`src/rtl/interrupt_sequencer_if.sv`:
```
// Bundle of SFR, core-timing and sequencing signals exchanged between the
// core (master) and the interrupt sequencer (slave).
interface interrupt_sequencer_if #(
  parameter int PC_WIDTH = 15
);
  logic [7:0]          intcon_q;
  logic [7:0]          pir1_q;
  logic [7:0]          pie1_q;
  logic [7:0]          pir2_q;
  logic [7:0]          pie2_q;
  logic                instr_boundary;
  logic                sleeping;
  logic                retfie_exec;
  logic [PC_WIDTH-1:0] pc_current;

  logic                irq_pending;
  logic                wake;
  logic                flush;
  logic                push_en;
  logic [PC_WIDTH-1:0] push_pc;
  logic                shadow_save;
  logic                shadow_restore;
  logic                gie_clr;
  logic                gie_set;
  logic                vector_load;
  logic [PC_WIDTH-1:0] vector_addr;
  logic                busy;

  modport master (
    output intcon_q, pir1_q, pie1_q, pir2_q, pie2_q,
    output instr_boundary, sleeping, retfie_exec, pc_current,
    input  irq_pending, wake, flush, push_en, push_pc,
    input  shadow_save, shadow_restore, gie_clr, gie_set,
    input  vector_load, vector_addr, busy
  );

  modport slave (
    input  intcon_q, pir1_q, pie1_q, pir2_q, pie2_q,
    input  instr_boundary, sleeping, retfie_exec, pc_current,
    output irq_pending, wake, flush, push_en, push_pc,
    output shadow_save, shadow_restore, gie_clr, gie_set,
    output vector_load, vector_addr, busy
  );
endinterface

```
`src/rtl/interrupt_sequencer.sv`:
```
// PIC16F interrupt entry/exit controller: merges INTCON/PIR/PIE into a pending
// condition, requests wake from SLEEP, and sequences entry and RETFIE exit.
module interrupt_sequencer #(
  parameter int                  PC_WIDTH    = 15,
  parameter logic [PC_WIDTH-1:0] VECTOR_ADDR = 15'h0004
) (
  input  logic                  clk,
  input  logic                  rst,
  interrupt_sequencer_if.slave  bus
);

  typedef enum logic [2:0] {
    S_IDLE,
    S_ENTRY,
    S_VECTOR,
    S_IN_ISR,
    S_RETURN
  } state_e;

  state_e              r_state;
  state_e              w_next_state;
  logic                r_pending;
  logic [PC_WIDTH-1:0] r_ret_pc;
  logic                w_raw;
  logic                w_take_irq;

  // Core sources need only their own enable; peripheral sources also need PEIE.
  assign w_raw = (|(bus.intcon_q[5:3] & bus.intcon_q[2:0])) |
                 (bus.intcon_q[6] & ((|(bus.pir1_q & bus.pie1_q)) |
                                     (|(bus.pir2_q & bus.pie2_q))));

  assign w_take_irq = bus.instr_boundary & r_pending & bus.intcon_q[7];

  // NOTE: state registers use non-blocking assignments so every flop samples
  // pre-edge values regardless of block ordering.
  always_ff @(posedge clk) begin
    if (rst) begin
      r_state   <= S_IDLE;
      r_pending <= 1'b0;
      r_ret_pc  <= '0;
    end else begin
      r_state   <= w_next_state;
      r_pending <= w_raw;
      if (r_state == S_IDLE && w_take_irq)
        r_ret_pc <= bus.pc_current;
    end
  end

  // NOTE: every output of this block is given a default first so no path
  // through the case statement can infer a latch.
  always_comb begin
    w_next_state       = r_state;
    bus.flush          = 1'b0;
    bus.push_en        = 1'b0;
    bus.shadow_save    = 1'b0;
    bus.shadow_restore = 1'b0;
    bus.gie_clr        = 1'b0;
    bus.gie_set        = 1'b0;
    bus.vector_load    = 1'b0;
    bus.busy           = 1'b0;
    unique case (r_state)
      S_IDLE: begin
        if (w_take_irq)
          w_next_state = S_ENTRY;
        else if (bus.retfie_exec)
          w_next_state = S_RETURN;
      end
      S_ENTRY: begin
        bus.flush       = 1'b1;
        bus.push_en     = 1'b1;
        bus.shadow_save = 1'b1;
        bus.gie_clr     = 1'b1;
        bus.busy        = 1'b1;
        w_next_state    = S_VECTOR;
      end
      S_VECTOR: begin
        bus.vector_load = 1'b1;
        bus.busy        = 1'b1;
        w_next_state    = S_IN_ISR;
      end
      S_IN_ISR: begin
        bus.busy = 1'b1;
        if (bus.retfie_exec)
          w_next_state = S_RETURN;
      end
      S_RETURN: begin
        bus.gie_set        = 1'b1;
        bus.shadow_restore = 1'b1;
        w_next_state       = S_IDLE;
      end
      default: w_next_state = S_IDLE;
    endcase
  end

  // Wake ignores GIE so a disabled-interrupt core still leaves SLEEP.
  assign bus.irq_pending = r_pending;
  assign bus.wake        = r_pending & bus.sleeping;
  assign bus.push_pc     = r_ret_pc;
  assign bus.vector_addr = VECTOR_ADDR;

endmodule

```
`src/flat_wrapper.sv`:
```
// flat-port wrapper written by rule: the top's interface ports become plain ports
module interrupt_sequencer_flat 
#(
  parameter int                  PC_WIDTH    = 15,
  parameter logic [PC_WIDTH-1:0] VECTOR_ADDR = 15'h0004
)
  (clk, rst, bus_intcon_q, bus_pir1_q, bus_pie1_q, bus_pir2_q, bus_pie2_q, bus_instr_boundary, bus_sleeping, bus_retfie_exec, bus_pc_current, bus_irq_pending, bus_wake, bus_flush, bus_push_en, bus_push_pc, bus_shadow_save, bus_shadow_restore, bus_gie_clr, bus_gie_set, bus_vector_load, bus_vector_addr, bus_busy);
  interrupt_sequencer_if #(.PC_WIDTH(PC_WIDTH)) bus_i ();
  input  logic clk;
  input  logic rst;
  input wire logic [$bits(bus_i.intcon_q)-1:0] bus_intcon_q;
  input wire logic [$bits(bus_i.pir1_q)-1:0] bus_pir1_q;
  input wire logic [$bits(bus_i.pie1_q)-1:0] bus_pie1_q;
  input wire logic [$bits(bus_i.pir2_q)-1:0] bus_pir2_q;
  input wire logic [$bits(bus_i.pie2_q)-1:0] bus_pie2_q;
  input wire logic [$bits(bus_i.instr_boundary)-1:0] bus_instr_boundary;
  input wire logic [$bits(bus_i.sleeping)-1:0] bus_sleeping;
  input wire logic [$bits(bus_i.retfie_exec)-1:0] bus_retfie_exec;
  input wire logic [$bits(bus_i.pc_current)-1:0] bus_pc_current;
  output wire logic [$bits(bus_i.irq_pending)-1:0] bus_irq_pending;
  output wire logic [$bits(bus_i.wake)-1:0] bus_wake;
  output wire logic [$bits(bus_i.flush)-1:0] bus_flush;
  output wire logic [$bits(bus_i.push_en)-1:0] bus_push_en;
  output wire logic [$bits(bus_i.push_pc)-1:0] bus_push_pc;
  output wire logic [$bits(bus_i.shadow_save)-1:0] bus_shadow_save;
  output wire logic [$bits(bus_i.shadow_restore)-1:0] bus_shadow_restore;
  output wire logic [$bits(bus_i.gie_clr)-1:0] bus_gie_clr;
  output wire logic [$bits(bus_i.gie_set)-1:0] bus_gie_set;
  output wire logic [$bits(bus_i.vector_load)-1:0] bus_vector_load;
  output wire logic [$bits(bus_i.vector_addr)-1:0] bus_vector_addr;
  output wire logic [$bits(bus_i.busy)-1:0] bus_busy;
  assign bus_i.intcon_q = bus_intcon_q;
  assign bus_i.pir1_q = bus_pir1_q;
  assign bus_i.pie1_q = bus_pie1_q;
  assign bus_i.pir2_q = bus_pir2_q;
  assign bus_i.pie2_q = bus_pie2_q;
  assign bus_i.instr_boundary = bus_instr_boundary;
  assign bus_i.sleeping = bus_sleeping;
  assign bus_i.retfie_exec = bus_retfie_exec;
  assign bus_i.pc_current = bus_pc_current;
  assign bus_irq_pending = bus_i.irq_pending;
  assign bus_wake = bus_i.wake;
  assign bus_flush = bus_i.flush;
  assign bus_push_en = bus_i.push_en;
  assign bus_push_pc = bus_i.push_pc;
  assign bus_shadow_save = bus_i.shadow_save;
  assign bus_shadow_restore = bus_i.shadow_restore;
  assign bus_gie_clr = bus_i.gie_clr;
  assign bus_gie_set = bus_i.gie_set;
  assign bus_vector_load = bus_i.vector_load;
  assign bus_vector_addr = bus_i.vector_addr;
  assign bus_busy = bus_i.busy;
  interrupt_sequencer #(.PC_WIDTH(PC_WIDTH), .VECTOR_ADDR(VECTOR_ADDR)) u_core (.clk(clk), .rst(rst), .bus(bus_i));
endmodule
```
`config.mk`:
```
export PLATFORM = asap7
export DESIGN_NAME = interrupt_sequencer_flat
export DESIGN_NICKNAME = d
export VERILOG_FILES = /design/src/rtl/interrupt_sequencer_if.sv /design/src/rtl/interrupt_sequencer.sv /design/src/flat_wrapper.sv
export SDC_FILE = /design/constraint.sdc
export NUM_CORES = 1
export LEC_CHECK = 0
export ABC_AREA = 0
export BUFFER_PORTS_ARGS = -buffer_cell BUFx2_ASAP7_75t_R
export CORE_MARGIN = 1
export CORE_UTILIZATION = 37
export CORNER = TC
export CTS_BUF_LIST = BUFx8_ASAP7_75t_R
export CTS_CLUSTER_SIZE = 12
export DETAILED_ROUTE_END_ITERATION = 12
export PLACE_DENSITY = 0.79
export SETUP_SLACK_MARGIN = 30.0
export SLEW_MARGIN = 40
export SYNTH_ARGS = -nofsm -noshare
export SYNTH_HDL_FRONTEND = slang
export SYNTH_SLANG_ARGS = --single-unit
export TNS_END_PERCENT = 10
```
`constraint.sdc`:
```
# times in ps, capacitances in fF
create_clock -name clk -period 210 [get_ports clk]
set_input_delay 21 -clock clk [delete_from_list [all_inputs] [get_ports clk]]
set_output_delay 21 -clock clk [all_outputs]
set_load 2 [all_outputs]
```
Word level (Yosys, flattened, before mapping)
Cells that the tools add are included.
{ "totals": {"ff_bits": 19, "in_bits": 60, "out_inout_bits": 40, "elab_cells": 29} }
{ "classes": {"eq_ne": 4, "n_mux": 7, "bitwise": 9, "reduce_logical": 6} }
{ "op_table": {"columns": ["op", "count"], "rows": [
  ["8-bit AND", 2],
  ["8-bit OR reduction", 2],
  ["3-bit one-hot mux with 4 select lines", 1],
  ["3-bit by 2-bit == test with 1-bit output, second input constant", 2],
  ["3-bit 2-to-1 mux", 2],
  ["3-bit OR reduction", 2],
  ["1-bit AND", 4],
  ["1-bit 2-to-1 mux", 4],
  ["3-bit AND", 1],
  ["3-bit by 1-bit == test with 1-bit output, second input constant", 1],
  ["3-bit == test, second input constant", 1],
  ["3-bit zero test", 1],
  ["1-bit OR", 2],
  ["1-bit logical AND", 1]
]} }

Depth between registers and ports, before layout
Gate-level depths: netlist (run 1).
{ "depth": {"ltp_word": 5, "depth_mapped": 6, "mapped_depth_nobuf": 4} }

Worst setup path before layout (run 1)
OpenSTA, ideal clock, no wires.
{ "synth_path": {"path_kind": "register to register", "start": "register u_core.r_state[1]", "end": "register u_core.r_ret_pc[10] (netlist: u_core.bus.push_pc[10])", "t_arrival_ps": 204.6, "required_time_ps": 189.8, "path_slack_ps": -14.8, "path_stages_with_launch": 6, "cell_sequence": "DFFHQNx1 > NAND2x2 > OR4x1 > BUFx6f > NAND2x1 > OA211x2"} }
{ "synth_via": {"elab_chain_cells": 2} }
{ "synth_lines": {"columns": ["element", "line", "source"], "rows": [
  ["from (decl)", "interrupt_sequencer.sv:20", "state_e r_state;"],
  ["from (signal assigned)", "interrupt_sequencer.sv:42", "r_state <= w_next_state;"],
  ["3-bit zero test", "interrupt_sequencer.sv:44", "if (r_state == S_IDLE && w_take_irq)"],
  ["1-bit logical AND", "interrupt_sequencer.sv:44", null],
  ["to (signal assigned)", "interrupt_sequencer.sv:45", "r_ret_pc <= bus.pc_current;"],
  ["to (decl)", "interrupt_sequencer.sv:23", "logic [PC_WIDTH-1:0] r_ret_pc;"]
]} }
Every way passes these cells.
A chain may end at the register's enable or synchronous reset.

Worst setup path in the final report (run 1)
{ "layout_path": {"start": "register u_core.r_state[0]", "end": "register u_core.r_ret_pc[1] (netlist: u_core.bus.push_pc[1])"} }
The elaborated chain is that of the path after synthesis.

==> flow_summary.ini, run 1 <==
[outcome]
outcome = complete, but fails checks
violations_in_the_final_reports = setup timing

[critical_path]
cp_data_arrival_time_ps = 251
worstSetupPathType = register to register
slowest_stage = DFFHQNx1
cpPeakStageDelay_ps = 54
crit_path_cell_trace = BUFx3, NAND2x2, OR4x1, BUFx10, NAND2x1, OA211x2
timing.critical_path.required_ps = 243
timing.critical_path.fanout_max = 15
critPathCaptureType = register
cp-start-kind = register

[placed_design]
buffer_ports.inserted = 84
placement.cell_area_um2 = 21.4
gp_routability_congestion = 0.535
place_hpwl_um = 304

[clock_tree]
cts_root_buf = BUFx8
cts.clk_slew.worst_paths_ps = 15
cts_tree = done
clockBufferDepth = 2
clock_network_latency_to_the_later_pin_of_the_worst_skew_pair_ps = 44
num_cts_buffers = 3
clock_sink_count = 19
htree_levels = 1

[cells_and_area]
fin_nets = 271
insertedDiodeCount = 0
finalCoreUtilization_pct = 58.8
drive_gt1_share_pct = 58.1
syn_to_final_growth_pct = 54.6
finish.instance_area_um2 = 22.9

[timing]
final_critical_delay_including_setup_and_external_delays_ps = 218
worst_case_headroom_to_the_max_slew_limit_pct = 67.6
max_clock_freq_ghz = 4.59
finalCritPeriodShare_pct = 104
max_slew.worst_pin.slew_ps = 104
worst_slack_ps = -7.72
grt_setup_unrepaired = true
finalSetupViolCount = 16
maxSlewViolCount = 0
count_of_endpoints_failing_hold_in_the_final_timing_report = 0
worst_clock_skew_ps = 0.935

[synth]
syn-mean-instance-area_um2 = 0.118
ys_seq_elements = 19
async_flop_share_pct = 0
seq_area_frac_synth_pct = 37.4
synth.cell_area_um2 = 14.8
synth.top_cells.by_area = DFFHQNx1, OA211x2, BUFx2
synth_largest_type_area_fraction_pct = 37.4
netlist.top_cell.by_area = DFFHQNx1
synth-main-ff-cell = DFFHQNx1
post_synth_inst_count = 125
yosysWarningCount = 1
yosysUniqueCellTypes = 22

[min_path]
hp-class = input port to register

[floorplan]
floorplan.initialDensity_pct = 38.0
die_area_um2 = 69.3
ioPinCount = 100
die_h_um = 8.32
fp.coreArea_um2 = 38.9
floorplan.die.width_um = 8.32
row_count = 23

[drt]
routed_vias = 1340
post_drt_via_cell_ratio = 5.23
dr.pass1.iters = 4
routed_wirelength_um = 361
detail-route-antenna-nets = 0
drt-wirelength-per-cell_um = 1.41
dr.first_iter.drc_count = 50
drt_drc_violations_left = 0

[grt]
gr_util_all_layers_pct = 6.31
grt_overflow = 0
grt_first_pass_wirelength_um = 555
number_of_global_route_vias_before_repair = 1473
grt_max_degree = 31

[power_and_ir_drop]
power.leakage_uw = 0.0217
total_power_uw = 276
pwr_density_cell_nw_per_um2 = 12100
vdd.ir_drop.worst_uv = 3750

[run]
max-cap-violations = 0
-- synth_stat cells, types with 2 or more instances --
library cell,number
OA211x2,17
NAND2x1,16
DFFHQNx1,19
OA21x2,2
OR4x1,3
BUFx2,20
BUFx6f,2
AO22x1,6
INVx1,21
AO221x1,2
NOR2x1,2
AND3x1,4
AND2x2,2
-- worst max-delay path, delay by kind of cell, from the launching register on --
kind                   cells  cell delay (ps)
AND/OR/NAND/NOR            3               66
buffers and inverters      2               55
flip-flops                 1               54
AO/OA/AOI/OAI              1               27
-- path summary, 6_finish.rpt --
path / endpoint / cells past startpoint / from / slack [ps]
worst min register to register: u_core.r_state[2] / 2 / u_core.r_state[2] / 81
worst min-delay path: u_core.bus.push_pc[3] / 2 / bus_pc_current[3] / 8
worst max register to register: u_core.bus.push_pc[1] / 6 / u_core.r_state[0] / -8
worst max-delay path: u_core.bus.push_pc[1] / 6 / u_core.r_state[0] / -8
-- logic make-up (layout without fill, tap and decap cells) --
family	count (synthesis)	in the layout	synth area share [%]
compound gates	29	29	24.0
buf+inv	45	117	19.4
flops	19	19	37.4
other cells	2	15	0.591
simple gates	30	30	18.5
-- area by class of cell --
type | instances | area [µm²]
tie | 15 | 0.656
multi-input combinational | 59 | 6.53
clock inverter | 1 | 0.0437
tap | 46 | 1.34
inverter | 21 | 0.933
fill | 225 | 16.0
sequential | 19 | 5.54
clock buffer | 3 | 0.525
timing repair buffer | 92 | 7.30
-- cell usage in the layout (no fill, tap or decap), drive strengths merged --
cell,n
NAND2,17
AO221,2
AO22,6
BUF,95
TIEHI,1
OA21,2
AND2,2
INV,22
AND4,1
AND3,4
OR2,1
OAI21,1
TIELO,14
OA211,17
NOR2,2
DFFHQN,19
AO222,1
OR4,3
-- metal layers --
metal	up-vias	routed length, µm	global-route usage [%]
M7	-	0	0
M5	0	53	5.89
M1	553	-	-
M3	117	154	11.7
M2	608	98	9.08
M4	62	53	5.06
M6	0	0	0
-- state kept, by name (all words and copies together), names as in the netlist --
| register | flops |
|---|---|
| u_core.bus.push_pc | 15 |
| u_core.r_state | 3 |
| u_core.bus.irq_pending | 1 |
-- power by group --
group	switching, µW	total (µW)	internal [µW]
Clock	33.5	82.9	49.5
Sequential	4.05	120	116
Combinational	30.5	73.0	42.5
Total	68.0	276	208
-- repair_timing --
item,CTS,global route
gates cloned,0,1
setup buffers,1,0
gates resized for setup,21,0
hold endpoints to repair,1,0
hold buffers,1,0
endpoints found under the setup margin,24,24
pin swaps,2,0
-- metrics by stage --
stage / instances / setup WS [ps] / hold WS, ps / setup TNS [ps]
after floorplan: 138 / -11.3 / 24.6 / -158
after global placement: 249 / 4.21 / 46.8 / 0
after detailed placement: 249 / 1.48 / 46.5 / 0
after CTS: 255 / -5.23 / 8.26 / -62.2
after global routing: 256 / -13.2 / 7.31 / -201
final: 256 / -7.72 / 8.21 / -93.9
(Power assumes the default switching activity.)
==> run 2: changes to the inputs <==
Settings changed: SETUP_SLACK_MARGIN 30.0 to default.
==> run 2 against run 1 <==
The run still ends with setup timing unresolved. Sequential power barely moved. Worst hold slack hardly changed. Combinational power down 1%. Sequential cell count unchanged. Register-to-register slack about the same. Global-route usage is essentially flat. First-iteration DRC count is 12% lower. Critical endpoint unchanged. Highest routed layer unchanged.
==> flow_summary.ini, run 2 (synthesized netlist as in run 1, its figures left out) <==
[clock_tree]
num_cts_buffers = 3
htree_levels = 1
cts_tree = done
clock_network_latency_to_the_later_pin_of_the_worst_skew_pair_ps = 44
clockBufferDepth = 2
clock_sink_count = 19
cts_root_buf = BUFx8
cts.clk_slew.worst_paths_ps = 15

[timing]
worst_clock_skew_ps = 0.936
max_slew.worst_pin.slew_ps = 103
worst_slack_ps = -7.72
final_critical_delay_including_setup_and_external_delays_ps = 218
hold_slack_ps = 8.21
grt_setup_unrepaired = true
finalCritPeriodShare_pct = 104
finalSetupViolCount = 16
worst_case_headroom_to_the_max_slew_limit_pct = 67.8
count_of_endpoints_failing_hold_in_the_final_timing_report = 0
maxSlewViolCount = 0
max_clock_freq_ghz = 4.59

[placed_design]
buffer_ports.inserted = 84
placement.cell_area_um2 = 21.4
place_hpwl_um = 304
gp_routability_congestion = 0.535

[grt]
gr_util_all_layers_pct = 6.32
grt_first_pass_wirelength_um = 556
grt_max_degree = 31
grt_overflow = 0
number_of_global_route_vias_before_repair = 1475

[drt]
routed_vias = 1339
post_drt_via_cell_ratio = 5.23
drt-wirelength-per-cell_um = 1.41
dr.pass1.iters = 4
detail-route-antenna-nets = 0
routed_wirelength_um = 360
drt_drc_violations_left = 0
dr.first_iter.drc_count = 44

[critical_path]
timing.critical_path.fanout_max = 15
timing.critical_path.required_ps = 243
cp_data_arrival_time_ps = 251
cp-start-kind = register
critPathCaptureType = register
worstSetupPathType = register to register

[outcome]
violations_in_the_final_reports = setup timing
outcome = complete, but fails checks

[floorplan]
floorplan.die.width_um = 8.32
row_count = 23
floorplan.initialDensity_pct = 38.0
fp.coreArea_um2 = 38.9
ioPinCount = 100
die_h_um = 8.32
die_area_um2 = 69.3

[power_and_ir_drop]
vdd.ir_drop.worst_uv = 3740
pwr_density_cell_nw_per_um2 = 12100
power.leakage_uw = 0.0213

[cells_and_area]
largest_register_ffs = 15
insertedDiodeCount = 0
drive_gt1_share_pct = 58.1
final_common_cell = BUFx2
final_cell_mix = BUFx2, INVx1, DFFHQNx1, OA211x2, NAND2x1
fin_nets = 271
syn_to_final_growth_pct = 53.7
finish.instance_area_um2 = 22.7
fillers = 225

[run]
max-cap-violations = 0

[min_path]
hp-class = input port to register
run 2: cell count changes in the layout (fill, tap and decap cells not counted):
cell    delta
BUFx3      +1
BUFx6f     -2
BUFx2      +1
run 2: final cells by class:
class	count	area, µm²	area share, %
clock inverter	1	0.0437	0.192
tap	46	1.34	5.90
tie	15	0.656	2.88
inverter	21	0.933	4.10
clock buffer	3	0.525	2.31
timing repair buffer	92	7.17	31.5
sequential	19	5.54	24.4
multi-input combinational	59	6.53	28.7
run 2: worst max-delay path: stages (launching register included):
cell	delay, ps
DFFHQNx1	54
BUFx3	23
NAND2x2	9
OR4x1	43
BUFx10	32
NAND2x1	14
OA211x2	27
run 2: worst paths after layout:
path	start	to	slack, ps	cells after the start
worst max register to register	u_core.r_state[0]	u_core.bus.push_pc[1]	-8	6
worst min register to register	u_core.r_state[2]	u_core.r_state[2]	81	2
worst min-delay path	bus_pc_current[3]	u_core.bus.push_pc[3]	8	2
worst max-delay path	u_core.r_state[0]	u_core.bus.push_pc[1]	-8	6
run 2: routing by layer:
metal | GRT usage (%) | wire (µm) | vias to the layer above
M4 | 5.06 | 53 | 62
M7 | 0 | 0 | -
M5 | 5.89 | 53 | 0
M3 | 11.7 | 153 | 115
M1 | - | - | 553
M6 | 0 | 0 | 0
M2 | 9.14 | 98 | 609
run 2: where the power goes:
| part | switching (µW) | internal [µW] |
|---|---|---|
| Combinational | 30.3 | 41.9 |
| Sequential | 4.05 | 116 |
| Clock | 33.4 | 49.5 |
run 2: metrics by stage:
step	power [µW]	util [%]	TNS, ps	instances	worst slack (ps)
finish	275	58.5	-93.7	256	-7.72
global route	283	58.5	-197	256	-13.2
floorplan	166	-	-158	138	-11.3
detailed placement	190	54.9	0	249	1.48
global placement	190	54.9	0	249	4.21
CTS	276	58.0	-61.2	255	-5.23
run 2: timing repair:
action                                 4_1_cts  5_1_grt
endpoints found under the hold margin        1        0
cloned                                       0        1
hold buffers                                 1        0
setup buffers                                1        0
setup endpoints to repair                    6       23
pin swaps                                    0        1
gates resized for setup                     13        3
